<file path="config.mk">
export PLATFORM = asap7
export DESIGN_NAME = ser_tx
export DESIGN_NICKNAME = d
export VERILOG_FILES = /design/src/rtl/ser_tx_pkg.sv /design/src/rtl/ser_tx_bit_tick.sv /design/src/rtl/ser_tx.sv
export SDC_FILE = /design/constraint.sdc
export NUM_CORES = 1
export LEC_CHECK = 0
export ABC_CLOCK_PERIOD_IN_PS = 190
export BUFFER_PORTS_ARGS = -buffer_cell BUFx2_ASAP7_75t_R
export CAP_MARGIN = 20
export CORE_AREA = 2 2 6.1 6.3
export CORNER = TC
export CTS_CLUSTER_DIAMETER = 25
export CTS_CLUSTER_SIZE = 40
export DETAILED_ROUTE_END_ITERATION = 8
export DIE_AREA = 0 0 8.1 8.3
export GPL_TIMING_DRIVEN = 0
export SLEW_MARGIN = 20
export SYNTH_ARGS = -nofsm -noshare
export SYNTH_HDL_FRONTEND = slang
export SYNTH_SLANG_ARGS = --single-unit
</file>
<file path="constraint.sdc">
# times in ps, capacitances in fF
create_clock -name clk -period 190 [get_ports clk]
set_clock_uncertainty 20 [all_clocks]
set_input_delay 9.5 -clock clk [delete_from_list [all_inputs] [get_ports clk]]
set_output_delay 9.5 -clock clk [all_outputs]
set_load 1 [all_outputs]
</file>
<file path="src/rtl/ser_tx_pkg.sv">
// Shared definitions for the serial transmitter: FSM encoding and counter sizing.
package ser_tx_pkg;

    typedef enum logic {
        ST_IDLE  = 1'b0,
        ST_SHIFT = 1'b1
    } ser_state_t;

    // Counter width for values 0..n-1, never less than one bit.
    function automatic int clog2_min1(input int n);
        return (n <= 2) ? 1 : $clog2(n);
    endfunction

endpackage

</file>
<file path="src/rtl/ser_tx_bit_tick.sv">
// Bit-period divider: counts 0..DIV-1 while enabled, tick marks the last cycle of a bit.
module ser_bit_tick
    import ser_tx_pkg::*;
#(
    parameter int DIV = 1
) (
    input  logic clk,
    input  logic rst,
    input  logic en,
    input  logic clr,
    output logic tick
);

    localparam int DW = clog2_min1(DIV);
    localparam logic [DW-1:0] LAST = DW'(DIV - 1);

    logic [DW-1:0] div_cnt;

    // With DIV=1 LAST is 0, so the counter never leaves 0 and tick stays high.
    always_ff @(posedge clk or posedge rst) begin
        if (rst) begin
            div_cnt <= '0;
        end else if (!en || clr || div_cnt == LAST) begin
            div_cnt <= '0;
        end else begin
            div_cnt <= div_cnt + DW'(1);
        end
    end

    assign tick = (div_cnt == LAST);

endmodule

</file>
<file path="src/rtl/ser_tx.sv">
// Parallel-to-serial transmitter: one valid/ready handshake shared by LANES shift registers.
module ser_tx
    import ser_tx_pkg::*;
#(
    parameter int   WIDTH     = 4,
    parameter int   LANES     = 1,
    parameter int   DIV       = 1,
    parameter int   MSB_FIRST = 0,
    parameter logic IDLE_LVL  = 1'b0
) (
    input  logic                   clk,
    input  logic                   rst,
    input  logic [LANES*WIDTH-1:0] din,
    input  logic                   load,
    output logic                   ready,
    output logic [LANES-1:0]       out,
    output logic                   frame,
    output logic                   busy
);

    localparam int BW = clog2_min1(WIDTH);
    localparam logic [BW-1:0] BIT_LAST = BW'(WIDTH - 1);

    // Handshake: a word is taken on any rising edge where load && ready.
    // ready is combinational so a new word can follow the last bit with no gap.
    ser_state_t             state, state_nxt;
    logic [BW-1:0]          bit_cnt;
    logic [LANES*WIDTH-1:0] sr, sr_shift;
    logic [LANES-1:0]       first_bit, next_bit;
    logic                   tick, last, accept, adv;

    ser_bit_tick #(.DIV(DIV)) u_tick (
        .clk  (clk),
        .rst  (rst),
        .en   (state == ST_SHIFT),
        .clr  (accept),
        .tick (tick)
    );

    assign last   = (state == ST_SHIFT) && (bit_cnt == BIT_LAST) && tick;
    assign ready  = (state == ST_IDLE) || last;
    assign accept = load && ready;
    assign adv    = (state == ST_SHIFT) && tick && (bit_cnt != BIT_LAST);

    always_comb begin
        state_nxt = state;
        case (state)
            ST_IDLE:  if (accept) state_nxt = ST_SHIFT;
            ST_SHIFT: if (last)   state_nxt = accept ? ST_SHIFT : ST_IDLE;
            default:              state_nxt = ST_IDLE;
        endcase
    end

    for (genvar k = 0; k < LANES; k++) begin : g_lane
        logic [WIDTH-1:0] word, cur;
        assign word = din[k*WIDTH +: WIDTH];
        assign cur  = sr[k*WIDTH +: WIDTH];
        if (MSB_FIRST != 0) begin : g_msb
            assign sr_shift[k*WIDTH +: WIDTH] = {cur[WIDTH-2:0], 1'b0};
            assign first_bit[k] = word[WIDTH-1];
            assign next_bit[k]  = cur[WIDTH-2];
        end else begin : g_lsb
            assign sr_shift[k*WIDTH +: WIDTH] = {1'b0, cur[WIDTH-1:1]};
            assign first_bit[k] = word[0];
            assign next_bit[k]  = cur[1];
        end
    end

    always_ff @(posedge clk or posedge rst) begin
        if (rst) begin
            state <= ST_IDLE;
        end else begin
            state <= state_nxt;
        end
    end

    // Leaving SHIFT (or any unexpected encoding) drives every output back to its idle value.
    always_ff @(posedge clk or posedge rst) begin
        if (rst) begin
            bit_cnt <= '0;
            sr      <= '0;
            out     <= {LANES{IDLE_LVL}};
            frame   <= 1'b0;
            busy    <= 1'b0;
        end else if (accept) begin
            bit_cnt <= '0;
            sr      <= din;
            out     <= first_bit;
            frame   <= 1'b1;
            busy    <= 1'b1;
        end else if (state_nxt != ST_SHIFT) begin
            bit_cnt <= '0;
            sr      <= '0;
            out     <= {LANES{IDLE_LVL}};
            frame   <= 1'b0;
            busy    <= 1'b0;
        end else if (adv) begin
            bit_cnt <= bit_cnt + BW'(1);
            sr      <= sr_shift;
            out     <= next_bit;
            frame   <= 1'b0;
        end
    end

endmodule

</file>
==> summary.txt, run 1 <==
Status - finished with violations
Failing checks - negative setup slack
Max Slew Vio Count - 0
Slowest CP cell - DFFASRHQNx1
Sw frac - 0.319
Hold Fails Final Rpt - 0
Final core utilization - 0.597
Cell Area, Synth - 5.70 um^2
M4 WL - 9 um
Syn Area/Cell - 0.154 um^2
WL/cell - 1.13 um
Critical Path Max Stage Delay - 75 ps
Initial drt markers - 5
Worst path cell trace - OAI21x1 > BUFx3 > AND3x2
Post-synthesis register bit count - 9
Cts bufs inserted - 3
Worst skew pair latency - 38 ps
Worst hold path type - primary input to asynchronous set/reset pin
Crit. End Element - register
Die ar. - 67.2 um^2
DRT Wirelength - 124 um
WS Path Type - register to register
Critical path startpoint category - register
Setup ws final - -1.93 ps
Die Width - 8.10 um
Chip Height - 8.30 um
Register area share after synthesis - 0.598
Rel. slew slack - 0.852
Final Setup Violations - 2
DR pass1 iterations - 2
Max-cap viol count - 0
CTS tree - built
Number of fill cells in the layout - 93
Port bufs - 10
CP max FO - 6
Top delay family on crit path - flip-flops
Via/cell ratio - 4.29
Clk network pwr share - 0.152
Commonest non-fill, non-tap cells in the layout - BUFx2, DFFASRHQNx1, TIEHIx1
Bufs and invs on worst path - 1
Pwr dens - 27600 nW/um^2
Cells after Synth - 37
Synth area leaders - DFFASRHQNx1, AND2x2, OA211x2
Antenna diode count - 0
Seq pwr share - 0.356
Max IR drop VDD - 6.46 mV
Pin count of the biggest net entering global routing - 10
Sink Count - 9
Ports - 11
Cell Area, Placed - 7.65 um^2
Net switching power - 85.4 uW
RSZ-0062 raised after global routing - yes
DRC Markers - 0
GP Congestion - 0.492
Cell row count - 15
Yosys top cell by area - DFFASRHQNx1
Post-layout min period - 192 ps
Initial Utilization - 0.352
Yosys warning total - 1
Post-route cell area - 9.67 um^2
Vias in the first global route - 471
Cell variety after synth - 12
M3 wire len - 60 um
Maximum clock frequency - 5210 MHz
Via count - 472
Max H-tree Level - 1
Most common cell after layout, fill and taps aside - BUFx2
Nets@finish - 88
Internal - 182 uW
Share of post-route cells with drive strength above 1 - 0.613
First-pass GRT wire length - 209 um
WP data arrival - 193 ps
Total congestion overflow - 0
Wl on M2 - 43 um
Final period util - 1.01
Worst slew pin tran - 47.3 ps
Root buf cell - BUFx2
Logic pwr share - 0.492
Clock Pin Slew Worst Setup and Hold Paths - 18 ps
Synth top area share - 0.598
Dpl hpwl - 79.9 um
Static leakage - 0.00660 uW
Core area - 16.2 um^2
Max Buffers Root-to-Sink - 2
Layout area overhead - 69.6%
Final ANT Viol Nets - 0
Gr usage total - 0.0255
Req. time, crit path - 191 ps
-- power by group through the flow --
| stage | logic (uW) | clock network, uW | registers [uW] |
|---|---|---|---|
| finish | 131 | 40.6 | 95.2 |
| global route | 138 | 44.3 | 96.7 |
| CTS | 127 | 41.2 | 95.3 |
| detailed placement | 89.5 | 0 | 102 |
| global placement | 88.4 | 0 | 102 |
| floorplan | 68.9 | 0 | 99.4 |
-- worst min-delay path, stage by stage --
cell and delay (ps):
BUFx2 15, BUFx2 17, BUFx2 17, INVx1 6, BUFx2 29
-- registers in the layout (all words and copies together), names as in the netlist --
signal	count
bit_cnt	2
busy	1
frame	1
g_lane.cur	3
out	1
state	1
-- layer usage --
metal,part of all wire,vias up,GRT usage
M1,-,191,-
M2,0.35,252,0.0407
M3,0.48,20,0.0525
M4,0.073,9,0.0144
M5,0.081,0,0.0180
M6,0,0,0
M7,0,-,0
-- through the flow --
| step | setup TNS (ps) | power (uW) | setup slack, ps | hold WS (ps) | cells |
|---|---|---|---|---|---|
| floorplan | 0 | 168 | 0.280 | -12.9 | 45 |
| global placement | -15.6 | 190 | -10.3 | 8.92 | 85 |
| detailed placement | -20.8 | 192 | -11.1 | 9.65 | 85 |
| CTS | -3.86 | 263 | -2.05 | 3.70 | 109 |
| global route | -24.1 | 279 | -8.40 | 4.36 | 110 |
| finish | -2.21 | 267 | -1.93 | 4.11 | 110 |
-- final timing paths --
path / startpoint / to / slack (ps) / cells after the start
min in group clk: load / g_lane[0].cur[3] / 10 / 4
worst min-delay path: rst / out / 4 / 5
worst max-delay path: bit_cnt[1] / g_lane[0].cur[3] / -2 / 3
worst max register to register: bit_cnt[1] / g_lane[0].cur[3] / -2 / 3
worst min register to register: busy / busy / 55 / 2
max in group asynchronous: rst / frame / 130 / 5
-- kinds of logic (layout without fill, tap and decap cells) --
family,after synthesis,in the layout,synth area share
compound gates,9,9,0.169
xor+xnor,1,1,0.0281
buf+inv,9,44,0.0716
flops,9,9,0.598
other cells,1,9,0.00767
simple gates,8,8,0.125
-- synthesized netlist by cell type (all sizes together) --
cell type / n
AND2: 6
AND3: 1
AO21: 3
AOI21: 1
DFFASRHQN: 9
INV: 9
NAND2: 1
OA211: 4
OAI21: 1
TIEHI: 1
XOR2: 1
-- repair_timing --
| item | CTS | global route |
|---|---|---|
| gates resized for setup | 0 | 1 |
| hold buffers | 16 | 0 |
| endpoints found under the hold margin | 16 | 0 |
| setup buffers | 4 | 1 |
| pin swaps | 3 | 1 |
| endpoints found under the setup margin | 6 | 5 |
-- area by class of cell --
cell class                      instances  area (um^2)  area share
Tie cell                                9        0.394      0.0407
Clock buffer                            4        0.292      0.0302
Multi-Input combinational cell         18         1.90       0.196
Inverter                                9        0.408      0.0422
Tap cell                               30        0.875      0.0905
Sequential cell                         9         3.41       0.353
Timing Repair Buffer                   31         2.39       0.247
(Power assumes the default switching activity.)
==> run 2, diff against run 1 <==
--- a/config.mk
+++ b/config.mk
@@ -5,6 +5,7 @@
 export SDC_FILE = /design/constraint.sdc
 export NUM_CORES = 1
 export LEC_CHECK = 0
+export ABC_AREA = 1
 export ABC_CLOCK_PERIOD_IN_PS = 190
 export BUFFER_PORTS_ARGS = -buffer_cell BUFx2_ASAP7_75t_R
 export CAP_MARGIN = 20
@@ -15,6 +16,7 @@
 export DETAILED_ROUTE_END_ITERATION = 8
 export DIE_AREA = 0 0 8.1 8.3
 export GPL_TIMING_DRIVEN = 0
+export SETUP_SLACK_MARGIN = 40.0
 export SLEW_MARGIN = 20
 export SYNTH_ARGS = -nofsm -noshare
 export SYNTH_HDL_FRONTEND = slang
==> run 2 against run 1 <==
Against the previous run: the run still ends with negative setup slack unresolved; via count is 7.2% lower; count of clock-buffer cells in the layout unchanged; clock power hardly changed; utilization is 0.72 points higher; non-clock buffer count shrank 1; sequential power fell by 1%; critical path depth is 1 higher; synthesized area decreased by 1.3%; hold slack lost 3.0 ps; largest power group unchanged.
==> summary.txt, run 2 <==
Top_reg_cell synth - DFFASRHQNx1
Max H-tree Level - 1 (unchanged)
DRT Wirelength - 110 um (-11%)
Hold Fails Final Rpt - 0 (unchanged)
WL/cell - 0.991 um (-12%)
Worst slew pin tran - 67.4 ps (+20.1 ps)
Layout area overhead - 73.8%
Count leader, synth - INVx1
Rel. slew slack - 0.790 (-0.0628)
Synth area leaders - DFFASRHQNx1, OAI21x1, INVx1
Maximum clock frequency - 4960 MHz (-4.8%)
Req. time, crit path - 161 ps (-31 ps)
Initial drt markers - 13 (+8)
Cells after Synth - 39 (+5.4%)
Setup TNS - -51.9 ps (-49.7 ps)
WS Path Type - register to output port
Die Width - 8.10 um (unchanged)
Pre-CTS setup slack - -8.26 ps (+2.81 ps)
Most common cell after layout, fill and taps aside - BUFx2
DR pass1 iterations - 2 (unchanged)
Root buf cell - BUFx2
DRC Markers - 0 (unchanged)
Final core utilization - 0.605 (+0.00721)
Cell variety after synth - 11 (-1)
Critical path startpoint category - register
Via count - 438 (-7.2%)
Total congestion overflow - 0 (unchanged)
Cell row count - 15 (unchanged)
Clock Pin Slew Worst Setup and Hold Paths - 17 ps (about the same)
Sink Count - 9 (unchanged)
Cell Area, Synth - 5.63 um^2 (-1.3%)
Synth cell count leaders - INVx1, DFFASRHQNx1, OAI21x1
CTS tree - built
Ports - 11 (unchanged)
Worst skew pair latency - 38 ps (about the same)
RSZ-0062 raised after global routing - yes
Flip-flop count of the largest register after layout - 3 (unchanged)
Static leakage - 0.00664 uW (+0.57%)
Asr flop ratio synth - 1.00 (unchanged)
Final period util - 1.06 (+0.0511)
Pin count of the biggest net entering global routing - 10 (unchanged)
CP max FO - 3 (-3)
Antenna diode count - 0 (unchanged)
Failing checks - negative setup slack
Port bufs - 10 (unchanged)
Gr usage total - 0.0225 (-0.00304)
Vias in the first global route - 468 (-0.64%)
Setup ws final - -11.6 ps (-9.70 ps)
Crit. End Element - output port
Final Setup Violations - 6 (+4)
Die ar. - 67.2 um^2 (unchanged)
Max IR drop VDD - 6.53 mV (+1.0%)
Max Buffers Root-to-Sink - 2 (unchanged)
Number of fill cells in the layout - 97 (+4.3%)
Pwr dens - 29200 nW/um^2 (+5.6%)
Nets@finish - 89 (+1.1%)
Final ANT Viol Nets - 0 (unchanged)
Synth top area share - 0.606 (+0.00775)
Syn Area/Cell - 0.144 um^2 (-6.3%)
Status - finished with violations
GP Congestion - 0.489 (-0.51%)
Commonest non-fill, non-tap cells in the layout - BUFx2, INVx1, BUFx3
Register area share after synthesis - 0.606 (+0.00775)
Chip Height - 8.30 um (unchanged)
First-pass GRT wire length - 191 um (-8.6%)
Core area - 16.2 um^2 (unchanged)
Share of post-route cells with drive strength above 1 - 0.506 (-0.106)
Via/cell ratio - 3.95 (-8.0%)
Yosys top cell by area - DFFASRHQNx1
Worst hold path type - primary input to register
Post-layout min period - 202 ps (+9.70 ps)
Post-synthesis register bit count - 9 (unchanged)
Max Slew Vio Count - 0 (unchanged)
WP data arrival - 172 ps (-21 ps)
Dpl hpwl - 75.1 um (-6.0%)
Initial Utilization - 0.348 (-0.00451)
Cts bufs inserted - 3 (unchanged)
Yosys warning total - 1 (unchanged)
Max-cap viol count - 0 (unchanged)
==> run 2: cell types whose count changed in the layout (fill, tap and decap cells not counted), moves of 2 or more <==
cell,before,now
AND2x2,6,0
AO21x1,3,0
BUFx2,30,23
BUFx3,4,10
INVx1,8,13
NOR2x1,0,2
OA211x2,4,0
OAI21x1,1,5
==> run 2: worst paths after layout <==
kind / start / end / slack, ps / depth (start not counted)
max: bit_cnt[0] / ready / -12 / 4
min: din[3] / g_lane[0].cur[3] / 1 / 5
max reg2reg: bit_cnt[0] / out / -9 / 5
min reg2reg: g_lane[0].cur[3] / g_lane[0].cur[2] / 44 / 3
max in group asynchronous: rst / g_lane[0].cur[3] / 129 / 5
min in group asynchronous: rst / out / 4 / 5
==> run 2: final cells by class <==
class                           count  area, um^2  share of cell area
Timing Repair Buffer               30        2.41               0.246
Tie cell                            9       0.394              0.0402
Multi-Input combinational cell     14        1.68               0.171
Sequential cell                     9        3.41               0.349
Clock buffer                        4       0.292              0.0298
Inverter                           15       0.729              0.0745
Tap cell                           30       0.875              0.0894
==> run 2: kinds of logic after synthesis <==
group / Yosys count / synth area share
compound gates: 7 / 0.142
flops: 9 / 0.606
simple gates: 7 / 0.114
other cells: 1 / 0.00777
buf+inv: 15 / 0.130
==> run 2: stage by stage <==
step	cells	cell area [um^2]	hold slack, ps	power (uW)
finish	111	9.78	1.13	286
global route	111	9.78	0.455	298
CTS	109	9.55	1.21	275
detailed placement	87	7.64	8.88	191
global placement	87	7.64	8.69	190
floorplan	47	6.04	-12.9	168
==> run 2: where the power goes <==
| group | internal [uW] | leakage (uW) | switching (uW) | total [uW] |
|---|---|---|---|---|
| clock | 21.3 | 0.000273 | 19.2 | 40.4 |
| sequential | 82.7 | 0.00149 | 11.6 | 94.2 |
| combinational | 78.8 | 0.00487 | 72.1 | 151 |
| total | 183 | 0.00664 | 103 | 286 |
==> run 2: critical path, stage by stage, from the launching register on <==
cell and delay [ps]:
DFFASRHQNx1 68, INVx3 13, AOI21x1 24, INVx4 11, BUFx6f 17
==> run 2: layer usage <==
layer  routed length, um  track usage  share of wire  vias up
M7                     0            0              0        -
M4                    17       0.0198           0.15        6
M1                     -            -              -      182
M3                    49       0.0422           0.45       21
M2                    37       0.0375           0.34      229
M5                     4       0.0118          0.036        0
M6                     0            0              0        0
==> run 2: repair_timing <==
action                     CTS  global route
setup buffers                5             2
hold endpoints to repair    16             0
hold buffers                13             0
setup endpoints to repair   12            12
resized for setup            7             1
pin swaps                    2             2
